**config.mk**
```make
export PLATFORM = asap7
export DESIGN_NAME = ula_arb_flat
export DESIGN_NICKNAME = d
export VERILOG_FILES = /design/src/rtl/ula_arb_if.sv /design/src/rtl/ula_arb.sv /design/src/flat_wrapper.sv
export SDC_FILE = /design/constraint.sdc
export NUM_CORES = 1
export LEC_CHECK = 0
export BUFFER_PORTS_ARGS = -buffer_cell BUFx4_ASAP7_75t_R
export CAP_MARGIN = 20
export CORE_ASPECT_RATIO = 2
export CORE_MARGIN = 1
export CORE_UTILIZATION = 47
export CORNER = BC
export CTS_CLUSTER_SIZE = 10
export DETAILED_ROUTE_END_ITERATION = 10
export GPL_ROUTABILITY_DRIVEN = 0
export GPL_TIMING_DRIVEN = 1
export MAX_ROUTING_LAYER = M5
export PLACE_DENSITY = 0.78
export RECOVER_POWER = 25
export SYNTH_ARGS = -nofsm -noshare
export SYNTH_HDL_FRONTEND = slang
export SYNTH_SLANG_ARGS = --single-unit
```
**constraint.sdc**
```tcl
# times in ps, capacitances in fF
create_clock -name clk -period 150 [get_ports clk]
set_input_delay 7.5 -clock clk [delete_from_list [all_inputs] [get_ports clk]]
set_output_delay 7.5 -clock clk [all_outputs]
set_load 2 [all_outputs]
```
**src/rtl/ula_arb_if.sv**
```systemverilog
// Request/ALU/response bundle for the two-requester shared-ALU arbiter.
// slave is the arbiter side, master is the environment (requesters, ALU, consumer).
interface ula_arb_if #(parameter int W = 8);
    logic         req0_valid, req0_ready;
    logic [2:0]   req0_op;
    logic [W-1:0] req0_a, req0_b;
    logic         req1_valid, req1_ready;
    logic [2:0]   req1_op;
    logic [W-1:0] req1_a, req1_b;
    logic [W-1:0] alu_a, alu_b, alu_out;
    logic [2:0]   alu_sel;
    logic         alu_cout;
    logic         rsp_valid, rsp_ready, rsp_id;
    logic [W-1:0] rsp_data;
    logic         rsp_cout, rsp_zero, rsp_err;
    logic         busy;

    modport slave (
        input  req0_valid, req0_op, req0_a, req0_b,
        input  req1_valid, req1_op, req1_a, req1_b,
        output req0_ready, req1_ready,
        output alu_a, alu_b, alu_sel,
        input  alu_out, alu_cout,
        output rsp_valid, rsp_id, rsp_data, rsp_cout, rsp_zero, rsp_err,
        input  rsp_ready,
        output busy
    );

    modport master (
        output req0_valid, req0_op, req0_a, req0_b,
        output req1_valid, req1_op, req1_a, req1_b,
        input  req0_ready, req1_ready,
        input  alu_a, alu_b, alu_sel,
        output alu_out, alu_cout,
        input  rsp_valid, rsp_id, rsp_data, rsp_cout, rsp_zero, rsp_err,
        output rsp_ready,
        input  busy
    );
endinterface

```
**src/rtl/ula_arb.sv**
```systemverilog
// Round-robin arbiter sharing one combinational ALU between two requesters;
// one operation in flight, IDLE -> EXEC -> RESP.
module ula_arb #(
    parameter int W = 8
) (
    input  logic    clk,
    input  logic    rst,
    ula_arb_if.slave bus
);
    localparam logic [1:0] IDLE = 2'd0;
    localparam logic [1:0] EXEC = 2'd1;
    localparam logic [1:0] RESP = 2'd2;

    logic [1:0]   state;
    logic [2:0]   op_r;
    logic [W-1:0] a_r, b_r;
    logic         id_r;
    logic         last;
    logic         gnt, gnt_id, ill;
    logic [W-1:0] data_r;
    logic         id_o, cout_r, zero_r, err_r;

    // With both valid, the requester not granted last wins.
    assign gnt    = (state == IDLE) && !rst && (bus.req0_valid || bus.req1_valid);
    assign gnt_id = (bus.req0_valid && bus.req1_valid) ? ~last : bus.req1_valid;
    assign ill    = &op_r[2:1];

    assign bus.req0_ready = gnt && !gnt_id;
    assign bus.req1_ready = gnt &&  gnt_id;
    assign bus.alu_a      = a_r;
    assign bus.alu_b      = b_r;
    assign bus.alu_sel    = op_r;
    assign bus.rsp_valid  = (state == RESP);
    assign bus.busy       = (state != IDLE);
    assign bus.rsp_id     = id_o;
    assign bus.rsp_data   = data_r;
    assign bus.rsp_cout   = cout_r;
    assign bus.rsp_zero   = zero_r;
    assign bus.rsp_err    = err_r;

    always_ff @(posedge clk or posedge rst) begin
        if (rst) begin
            state  <= IDLE;
            op_r   <= '0;
            a_r    <= '0;
            b_r    <= '0;
            id_r   <= 1'b0;
            last   <= 1'b1;  // requester 0 wins the first contested grant
            data_r <= '0;
            id_o   <= 1'b0;
            cout_r <= 1'b0;
            zero_r <= 1'b0;
            err_r  <= 1'b0;
        end else begin
            case (state)
                IDLE: if (gnt) begin
                    op_r  <= gnt_id ? bus.req1_op : bus.req0_op;
                    a_r   <= gnt_id ? bus.req1_a  : bus.req0_a;
                    b_r   <= gnt_id ? bus.req1_b  : bus.req0_b;
                    id_r  <= gnt_id;
                    last  <= gnt_id;
                    state <= EXEC;
                end
                EXEC: begin
                    // Ops 110/111 still occupy the ALU slot but report an error.
                    data_r <= ill ? '0 : bus.alu_out;
                    cout_r <= (op_r[2:1] == 2'b00) && bus.alu_cout;
                    zero_r <= ill || (bus.alu_out == '0);
                    err_r  <= ill;
                    id_o   <= id_r;
                    state  <= RESP;
                end
                RESP: if (bus.rsp_ready) state <= IDLE;
                default: state <= IDLE;
            endcase
        end
    end
endmodule

```
**src/flat_wrapper.sv**
```systemverilog
// flat-port wrapper written by rule: the top's interface ports become plain ports
module ula_arb_flat 
#(
    parameter int W = 8
)
  (clk, rst, bus_req0_valid, bus_req0_op, bus_req0_a, bus_req0_b, bus_req1_valid, bus_req1_op, bus_req1_a, bus_req1_b, bus_req0_ready, bus_req1_ready, bus_alu_a, bus_alu_b, bus_alu_sel, bus_alu_out, bus_alu_cout, bus_rsp_valid, bus_rsp_id, bus_rsp_data, bus_rsp_cout, bus_rsp_zero, bus_rsp_err, bus_rsp_ready, bus_busy);
  ula_arb_if #(.W(W)) bus_i ();
  input  logic clk;
  input  logic rst;
  input wire logic [$bits(bus_i.req0_valid)-1:0] bus_req0_valid;
  input wire logic [$bits(bus_i.req0_op)-1:0] bus_req0_op;
  input wire logic [$bits(bus_i.req0_a)-1:0] bus_req0_a;
  input wire logic [$bits(bus_i.req0_b)-1:0] bus_req0_b;
  input wire logic [$bits(bus_i.req1_valid)-1:0] bus_req1_valid;
  input wire logic [$bits(bus_i.req1_op)-1:0] bus_req1_op;
  input wire logic [$bits(bus_i.req1_a)-1:0] bus_req1_a;
  input wire logic [$bits(bus_i.req1_b)-1:0] bus_req1_b;
  output wire logic [$bits(bus_i.req0_ready)-1:0] bus_req0_ready;
  output wire logic [$bits(bus_i.req1_ready)-1:0] bus_req1_ready;
  output wire logic [$bits(bus_i.alu_a)-1:0] bus_alu_a;
  output wire logic [$bits(bus_i.alu_b)-1:0] bus_alu_b;
  output wire logic [$bits(bus_i.alu_sel)-1:0] bus_alu_sel;
  input wire logic [$bits(bus_i.alu_out)-1:0] bus_alu_out;
  input wire logic [$bits(bus_i.alu_cout)-1:0] bus_alu_cout;
  output wire logic [$bits(bus_i.rsp_valid)-1:0] bus_rsp_valid;
  output wire logic [$bits(bus_i.rsp_id)-1:0] bus_rsp_id;
  output wire logic [$bits(bus_i.rsp_data)-1:0] bus_rsp_data;
  output wire logic [$bits(bus_i.rsp_cout)-1:0] bus_rsp_cout;
  output wire logic [$bits(bus_i.rsp_zero)-1:0] bus_rsp_zero;
  output wire logic [$bits(bus_i.rsp_err)-1:0] bus_rsp_err;
  input wire logic [$bits(bus_i.rsp_ready)-1:0] bus_rsp_ready;
  output wire logic [$bits(bus_i.busy)-1:0] bus_busy;
  assign bus_i.req0_valid = bus_req0_valid;
  assign bus_i.req0_op = bus_req0_op;
  assign bus_i.req0_a = bus_req0_a;
  assign bus_i.req0_b = bus_req0_b;
  assign bus_i.req1_valid = bus_req1_valid;
  assign bus_i.req1_op = bus_req1_op;
  assign bus_i.req1_a = bus_req1_a;
  assign bus_i.req1_b = bus_req1_b;
  assign bus_req0_ready = bus_i.req0_ready;
  assign bus_req1_ready = bus_i.req1_ready;
  assign bus_alu_a = bus_i.alu_a;
  assign bus_alu_b = bus_i.alu_b;
  assign bus_alu_sel = bus_i.alu_sel;
  assign bus_i.alu_out = bus_alu_out;
  assign bus_i.alu_cout = bus_alu_cout;
  assign bus_rsp_valid = bus_i.rsp_valid;
  assign bus_rsp_id = bus_i.rsp_id;
  assign bus_rsp_data = bus_i.rsp_data;
  assign bus_rsp_cout = bus_i.rsp_cout;
  assign bus_rsp_zero = bus_i.rsp_zero;
  assign bus_rsp_err = bus_i.rsp_err;
  assign bus_i.rsp_ready = bus_rsp_ready;
  assign bus_busy = bus_i.busy;
  ula_arb #(.W(W)) u_core (.clk(clk), .rst(rst), .bus(bus_i));
endmodule
```
**asap7_excerpts/config.mk**
```make
# Excerpt of asap7/config.mk
# A value set with ?= is a default, which the design's own settings replace.
export DONT_USE_CELLS          = *x1p*_ASAP7* *xp*_ASAP7*
export DONT_USE_CELLS          += SDF* ICG*
export MIN_ROUTING_LAYER       ?= M2
export MIN_CLK_ROUTING_LAYER   ?= M4
export MAX_ROUTING_LAYER       ?= M7
```
**asap7_excerpts/tech.lef**
```lef
# Excerpt of asap7/lef/asap7_tech_1x_201209.lef
LAYER M2
  TYPE ROUTING ;
  DIRECTION HORIZONTAL ;
  WIDTH 0.018 ;
  PITCH 0.045 0.036 ;
END M2
LAYER M3
  TYPE ROUTING ;
  DIRECTION VERTICAL ;
  PITCH 0.036 ;
  WIDTH 0.018 ;
END M3
LAYER M4
  TYPE ROUTING ;
  DIRECTION HORIZONTAL ;
  PITCH 0.048 ;
  WIDTH 0.024 ;
END M4
LAYER M5
  TYPE ROUTING ;
  DIRECTION VERTICAL ;
  PITCH 0.048 ;
  WIDTH 0.024 ;
END M5
LAYER M6
  TYPE ROUTING ;
  DIRECTION HORIZONTAL ;
  PITCH 0.064 ;
  WIDTH 0.032 ;
END M6
LAYER M7
  TYPE ROUTING ;
  DIRECTION VERTICAL ;
  PITCH 0.064 ;
  WIDTH 0.032 ;
  TYPE ROUTING ;
  DIRECTION VERTICAL ;
END M7
# Excerpt of asap7/lef/asap7sc7p5t_28_R_1x_220121a.lef
SITE asap7sc7p5t
  CLASS CORE ;
  SIZE 0.054 BY 0.270 ;
END asap7sc7p5t
```
**asap7_excerpts/setRC.tcl**
```tcl
# Excerpt of asap7/setRC.tcl
# kohm/um and fF/um, for estimates until the routed wires are extracted.
set_layer_rc -layer M2 -resistance 4.62311E-02 -capacitance 1.84542E-01
set_layer_rc -layer M3 -resistance 3.63251E-02 -capacitance 1.53955E-01
set_layer_rc -layer M4 -resistance 2.03083E-02 -capacitance 1.89434E-01
set_layer_rc -layer M5 -resistance 1.93005E-02 -capacitance 1.71593E-01
set_layer_rc -layer M6 -resistance 1.18619E-02 -capacitance 1.76146E-01
set_layer_rc -layer M7 -resistance 1.25311E-02 -capacitance 1.47030E-01
set_wire_rc -signal -resistance 3.23151E-02 -capacitance 1.73323E-01
set_wire_rc -clock -resistance 5.13971E-02 -capacitance 1.44549E-01
```
**asap7_excerpts/cells.lib**
```liberty
/* An excerpt, not the whole library; the values are those that the flow read. Cells: for some kinds
   of gate, the type with the most instances after synthesis. Some cells of the worst setup path
   after layout are included. Some of that path's arcs have their delay table, with only the index
   points near the path's slews and loads. Where several tables fit an arc's edges, the slowest sets
   its delay; tables that set no delay on this path are left out. All files have the units and
   conditions of the first. Everything else is left out. */
/* asap7/lib/NLDM/asap7sc7p5t_AO_RVT_FF_nldm_211120.lib.gz */
library (asap7sc7p5t_AO_RVT_FF_nldm_211120) {
  delay_model : table_lookup;
  capacitive_load_unit (1,ff);
  leakage_power_unit : "1pW";
  time_unit : "1ps";
  voltage_unit : "1V";
  input_threshold_pct_fall : 50;
  input_threshold_pct_rise : 50;
  nom_temperature : 0;
  nom_voltage : 0.77;
  output_threshold_pct_fall : 50;
  output_threshold_pct_rise : 50;
  slew_lower_threshold_pct_fall : 10;
  slew_lower_threshold_pct_rise : 10;
  slew_upper_threshold_pct_fall : 90;
  slew_upper_threshold_pct_rise : 90;
  operating_conditions (PVT_0P77V_0C) {
    process : 1;
    temperature : 0;
    voltage : 0.77;
  }
  lu_table_template (delay_template_7x7_x1) {
    variable_1 : input_net_transition;
    variable_2 : total_output_net_capacitance;
  }
  cell (AO211x2_ASAP7_75t_R) {
    area : 0.23328;
    pin (Y) {
      direction : output;
      function : "(A1 * A2) + (B) + (C)";
      timing () {
        related_pin : "B";
        timing_sense : positive_unate;
        timing_type : combinational;
        when : "(A1 * !A2 * !C)";
        cell_rise (delay_template_7x7_x1) {
          index_1 ("5, 10, 20, 40");
          index_2 ("1.44, 2.88, 5.76");
          values ( \
            "17.3594, 19.9126, 24.2706", \
            "18.7675, 21.3153, 25.663", \
            "21.8675, 24.4026, 28.7498", \
            "26.898, 29.5232, 33.9031" \
          );
        }
      }
    }
    pin (A1) {
      direction : input;
      capacitance : 0.99904;
      rise_capacitance : 0.983469;
      fall_capacitance : 0.99904;
    }
    pin (A2) {
      direction : input;
      capacitance : 0.946684;
      rise_capacitance : 0.937693;
      fall_capacitance : 0.946684;
    }
    pin (B) {
      direction : input;
      capacitance : 0.903784;
      rise_capacitance : 0.888468;
      fall_capacitance : 0.903784;
    }
    pin (C) {
      direction : input;
      capacitance : 0.944065;
      rise_capacitance : 0.944065;
      fall_capacitance : 0.942056;
    }
  }
}
/* asap7/lib/NLDM/asap7sc7p5t_INVBUF_RVT_FF_nldm_220122.lib.gz */
library (asap7sc7p5t_INVBUF_RVT_FF_nldm_211120) {
  lu_table_template (delay_template_7x7_x1) {
    variable_1 : input_net_transition;
    variable_2 : total_output_net_capacitance;
  }
  cell (BUFx6f_ASAP7_75t_R) {
    area : 0.1458;
    pin (Y) {
      direction : output;
      function : "A";
      timing () {
        related_pin : "A";
        timing_sense : positive_unate;
        timing_type : combinational;
        cell_rise (delay_template_7x7_x1) {
          index_1 ("20, 40");
          index_2 ("5.76, 11.52");
          values ( \
            "17.0001, 19.9247", \
            "20.5212, 23.5191" \
          );
        }
      }
    }
    pin (A) {
      direction : input;
      capacitance : 1.33316;
      rise_capacitance : 1.33316;
      fall_capacitance : 1.32962;
    }
  }
  cell (INVx1_ASAP7_75t_R) {
    area : 0.04374;
    leakage_power () {
      value : 32.6162;
    }
    pin (Y) {
      direction : output;
      function : "!A";
    }
    pin (A) {
      direction : input;
      capacitance : 0.683716;
      rise_capacitance : 0.683678;
      fall_capacitance : 0.683716;
    }
  }
}
/* asap7/lib/NLDM/asap7sc7p5t_OA_RVT_FF_nldm_211120.lib.gz */
library (asap7sc7p5t_OA_RVT_FF_nldm_211120) {
  cell (OA211x2_ASAP7_75t_R) {
    area : 0.11664;
    leakage_power () {
      value : 109.87;
    }
    pin (Y) {
      direction : output;
      function : "(A1 * B * C) + (A2 * B * C)";
    }
    pin (A1) {
      direction : input;
      capacitance : 0.541166;
      rise_capacitance : 0.536639;
      fall_capacitance : 0.541166;
    }
    pin (A2) {
      direction : input;
      capacitance : 0.570419;
      rise_capacitance : 0.570067;
      fall_capacitance : 0.570419;
    }
    pin (B) {
      direction : input;
      capacitance : 0.437017;
      rise_capacitance : 0.437017;
      fall_capacitance : 0.430291;
    }
    pin (C) {
      direction : input;
      capacitance : 0.447261;
      rise_capacitance : 0.447261;
      fall_capacitance : 0.439142;
    }
  }
}
/* asap7/lib/NLDM/asap7sc7p5t_SIMPLE_RVT_FF_nldm_211120.lib.gz */
library (asap7sc7p5t_SIMPLE_RVT_FF_nldm_250407) {
  lu_table_template (delay_template_7x7) {
    variable_1 : input_net_transition;
    variable_2 : total_output_net_capacitance;
  }
  cell (AND5x1_ASAP7_75t_R) {
    area : 0.11664;
    pin (Y) {
      direction : output;
      function : "(A * B * C * D * E)";
      timing () {
        related_pin : "D";
        timing_sense : positive_unate;
        timing_type : combinational;
        cell_rise (delay_template_7x7) {
          index_1 ("10, 20");
          index_2 ("5.76, 11.52");
          values ( \
            "43.6827, 59.6158", \
            "45.0067, 60.9195" \
          );
        }
      }
    }
    pin (A) {
      direction : input;
      capacitance : 0.565781;
      rise_capacitance : 0.563914;
      fall_capacitance : 0.565781;
    }
    pin (B) {
      direction : input;
      capacitance : 0.521039;
      rise_capacitance : 0.521039;
      fall_capacitance : 0.510908;
    }
    pin (C) {
      direction : input;
      capacitance : 0.519626;
      rise_capacitance : 0.519626;
      fall_capacitance : 0.508592;
    }
    pin (D) {
      direction : input;
      capacitance : 0.519304;
      rise_capacitance : 0.519304;
      fall_capacitance : 0.507665;
    }
    pin (E) {
      direction : input;
      capacitance : 0.560405;
      rise_capacitance : 0.560405;
      fall_capacitance : 0.547897;
    }
  }
}
/* asap7/lib/NLDM/asap7sc7p5t_SEQ_RVT_FF_nldm_220123.lib */
library (asap7sc7p5t_SEQ_RVT_FF_nldm_220123) {
  lu_table_template (delay_template_7x7) {
    variable_1 : input_net_transition;
    variable_2 : total_output_net_capacitance;
  }
  cell (DFFASRHQNx1_ASAP7_75t_R) {
    area : 0.37908;
    leakage_power () {
      value : 190.671;
    }
    pin (QN) {
      direction : output;
      function : "IQN";
      timing () {
        related_pin : "CLK";
        timing_sense : non_unate;
        timing_type : rising_edge;
        cell_rise (delay_template_7x7) {
          index_1 ("10, 20");
          index_2 ("1.44, 2.88");
          values ( \
            "42.001, 47.8334", \
            "44.7092, 50.5411" \
          );
        }
      }
    }
    pin (CLK) {
      direction : input;
      capacitance : 0.503152;
      rise_capacitance : 0.503152;
      fall_capacitance : 0.502958;
    }
    pin (D) {
      direction : input;
      capacitance : 0.623429;
      rise_capacitance : 0.623429;
      fall_capacitance : 0.620511;
    }
    pin (RESETN) {
      direction : input;
      capacitance : 0.802909;
      rise_capacitance : 0.802909;
      fall_capacitance : 0.800303;
    }
    pin (SETN) {
      direction : input;
      capacitance : 1.16446;
      rise_capacitance : 1.16211;
      fall_capacitance : 1.16446;
    }
    ff (IQN,IQNN) {
      clear : "!SETN";
      clocked_on : "CLK";
      next_state : "!D";
      preset : "!RESETN";
    }
  }
}
```
== Use of the excerpt's cells after synthesis ==
{| class="wikitable"
|+ Cells by type
! cell !! count !! total area (sq um)
|-
| DFFASRHQNx1 || 35 || 13.268
|-
| INVx1 || 35 || 1.531
|-
| OA211x2 || 21 || 2.449
|-
| AND5x1 || 20 || 2.333
|-
| AO211x2 || 19 || 4.432
|-
| BUFx6f || 5 || 0.729
|-
| types not in the excerpt (20) || 68 || 8.850
|-
| total || 203 || 33.592
|}

== Cell delays on the worst setup path of the routed design ==
Loads are pin plus wire capacitance. Wire resistance can move a delay away from a plain table lookup.

* Kind: register -> register
* Clock arrival at the launching flip-flop: 40.4 ps

{| class="wikitable"
|+ Arcs
! cell !! arc !! edge in and out !! wire delay to the input (ps) !! input slew (ps) !! fanout !! load (fF) !! cell delay (ps)
|-
| DFFASRHQNx1 || CLK -> QN || rise -> rise || 0.0 || 15.9 || 2 || 2.24 || 46.7
|-
| AND2x4 || B -> Y || rise -> rise || 0.3 || 23.8 || 3 || 3.90 || 19.4
|-
| BUFx3 || A -> Y || rise -> rise || 0.6 || 10.6 || 3 || 8.94 || 20.5
|-
| BUFx6f || A -> Y || rise -> rise || 0.5 || 21.8 || 10 || 7.08 || 17.4
|-
| AND5x1 || D -> Y || rise -> rise || 1.0 || 11.9 || 1 || 1.22 || 31.4
|-
| AO211x2 || B -> Y || rise -> rise || 0.1 || 15.2 || 1 || 1.10 || 19.7
|}

* Data arrival time: 198.2 ps
* Required time: 176.5 ps
* Setup slack: -21.6 ps

==> results by group <==
Drt
  – Total number of vias: 2751
  – Vias/cell: 5.98
  – Antenna Nets Post-Route: 0
  – DRC viols: 0
  – DR pass1 iterations: 4
  – Initial drt markers: 24
  – WL final: 843 µm
  – DR WL/cell: 1.83 µm

STA
  – Final setup violation count: 26
  – Tcrit/Tclk final: 1.14
  – Measured slew at the worst slew-check pin: 51.3 ps
  – Max Slew Vio Count: 0
  – Endpoints failing hold: 0
  – RSZ-0062 raised after global routing: true
  – Slew HR: 0.840
  – TNS Setup: -345 ps
  – Post-layout minimum cycle time: 172 ps
  – Max Clock Freq: 5830 MHz
  – Worst Slack Setup Final: -21.6 ps
  – WHS: 3.17 ps
  – Layout Skew: 2.41 ps

Clocking
  – Clock buffer depth: 2
  – H-tree depth: 2
  – Worst-path clk slew: 16 ps
  – Root Driver: BUFx4
  – CTS tree: done
  – Num CTS Buffers: 5
  – Clk sinks: 35
  – Later-pin clock latency in the skew report: 41 ps

Cells and area
  – Fin util: 0.746
  – Filler cell count: 317
  – FF+latch area: 13.3 µm²
  – N_diodes: 0
  – Nets: 425
  – Multi-input gate area: 16.6 µm²
  – Ratio of cells with drive above 1 in the final layout: 0.610
  – Finished Layout Cells: 460
  – Area Overhead vs Synth: 53.1%

Global route
  – M3 usage in global routing: 0.220
  – First-pass GRT wire length: 1320 µm
  – Overflow after GRT: 0
  – Gr busiest metal: M3
  – GR Util M4: 0.0246
  – M2 GRT Util: 0.168
  – Vias in the first global route: 2786
  – Tot GR Track Use: 0.124
  – Largest net degree at the start of global routing: 26

Placed design
  – I/O Buffers: 86
  – Post-DP HPWL: 613 µm
  – Placed Instances: 399
  – Dpl ws: 5.62 ps

Floorplan
  – Std cell rows: 43
  – Initial Utilization: 0.487
  – Die area: 111 µm²
  – CORE AREA: 69.0 µm²
  – Chip Height: 14.0 µm
  – Die W: 7.98 µm
  – Ports: 87

Synth
  – Top FF cell, synth: DFFASRHQNx1
  – Cells after Synth: 203
  – Synth warn: 1
  – Synth unique cells: 26
  – Synthesized area: 33.6 µm²
  – Synth Register Bits: 35
  – Synth async-reset ratio: 1.00
  – Syn Area/Cell: 0.165 µm²
  – Sequential area share after synthesis: 0.395

Setup path
  – Delay of the slowest critical-path stage: 47 ps
  – CP cell instances: AND2x4 -> BUFx3 -> BUFx6f -> AND5x1 -> AO211x2
  – Worst setup startpoint: u_core.state[0]
  – Crit. End Element: flop
  – Worst r2r path cells: 5
  – FF-to-FF setup slack: -22 ps
  – Critical Path RT: 177 ps
  – Crit path buffers/inverters: 2
  – Family with the most delay on the worst path: simple AND/OR/NAND/NOR gates
  – Worst path arrival time: 198 ps
  – Reg-to-reg startpoint: u_core.state[0]
  – Slowest-stage cell, CP: DFFASRHQNx1
  – Reg2Reg Capture Point: u_core.bus.alu_sel[1]
  – Crit Path Category: flop to flop
  – Crit Path Max Fanout: 10
  – Startpoint Class: flop

Outcome
  – Status: finished with violations
  – Violated checks: setup timing

Pwr
  – PwrDens: 41700 mW/mm²
  – LEAKAGE: 24.7 nW
  – Worst VDD drop: 0.0101 V

Hold path
  – Hold Crit Class: input port to flop
  – Hold path start: bus_alu_out[6]
  – Hold Path Stages: 4
  – Hold worst-path end: u_core.bus.rsp_zero

Job
  – MaxCap Viol Count: 0
==> how the worst max path moves through the flow <==
stage	endpoint	slack (ps)	cells after the start
3_3_place_gp	u_core.bus.alu_a[1]	6	4
4_1_cts	bus_req1_ready	-19	4
2_1_floorplan	u_core.bus.alu_a[0]	-5	5
6_report	u_core.bus.alu_sel[1]	-22	5
5_1_grt	u_core.bus.alu_sel[1]	-25	5
3_5_place_dp	u_core.bus.alu_sel[2]	6	4
==> per-layer routing <==
layer / wire (µm) / part of all wire
M2: 239 / 0.28
M3: 488 / 0.58
M7: 0 / 0
M4: 64 / 0.076
M6: 0 / 0
M5: 51 / 0.060
==> cell usage after synthesis (3+ instances only) <==
cell / instances / share of area
DFFASRHQNx1: 35 / 0.39
INVx1: 35 / 0.046
OA211x2: 21 / 0.073
AND5x1: 20 / 0.069
AO211x2: 19 / 0.13
OA31x2: 19 / 0.12
BUFx2: 16 / 0.035
AO22x1: 8 / 0.031
BUFx6f: 5 / 0.022
AOI21x1: 4 / 0.014
NAND2x1: 3 / 0.0078
==> layout by cell type (no fill, tap or decap), types with 4 or more instances in the layout <==
cell type	count
AND5x1	20
AO211x2	19
AO22x1	8
AOI21x1	4
BUFx2	42
BUFx3	15
BUFx4	88
BUFx6f	15
DFFASRHQNx1	35
INVx1	34
OA211x2	21
OA31x2	19
TIEHIx1	35
==> registers in the layout, indices dropped and copies added, names as in the netlist <==
name,count
u_core.bus.rsp_id,1
u_core.state,2
u_core.bus.rsp_zero,1
u_core.bus.rsp_data,8
u_core.bus.alu_a,8
u_core.bus.rsp_err,1
u_core.bus.alu_sel,3
u_core.bus.rsp_cout,1
u_core.id_r,1
u_core.last,1
u_core.bus.alu_b,8
==> logic make-up after synthesis <==
| group | synth area share |
|---|---|
| buffers and inverters | 0.116 |
| and+or+nand+nor | 0.107 |
| AOI/OAI and AO/OA | 0.381 |
| DFF | 0.395 |
| other | 0.00130 |
==> final cells by class <==
| class | instances | area share |
|---|---|---|
| Multi-Input combinational cell | 106 | 0.322 |
| Timing Repair Buffer | 153 | 0.289 |
| Sequential cell | 35 | 0.258 |
| Tap cell | 86 | 0.0488 |
| Inverter | 36 | 0.0326 |
| Tie cell | 35 | 0.0298 |
| Clock buffer | 8 | 0.0173 |
| Timing Repair inverter | 1 | 0.00198 |
==> worst reg2reg max path, delay by kind of cell (launching register included) <==
kind            cells  stage delay, ps
buf+inv             2              39
simple gates        2              52
flops               1              47
compound gates      1              20
==> through the flow <==
step	cell area, µm²	total power [mW]
final	51.4	2.14
after global routing	51.4	2.21
after CTS	50.7	2.12
after detailed placement	45.9	1.79
after global placement	45.9	1.77
after floorplan	35.1	1.39
==> power breakdown <==
group	leakage, nW	internal [mW]	switching (mW)
clock network	0.696	0.141	0.112
registers	4.01	0.573	0.0682
logic	20.0	0.705	0.543
==> repair_timing <==
item                                    4_1_cts  5_1_grt
setup buffers                                 8        4
endpoints found under the setup margin        4       26
endpoints found under the hold margin        51        1
resized for setup                            12        8
gates cloned                                  2        0
hold buffers                                 38        1
pin swaps                                     5        3
No activity file was read; power rests on OpenSTA's default activity.
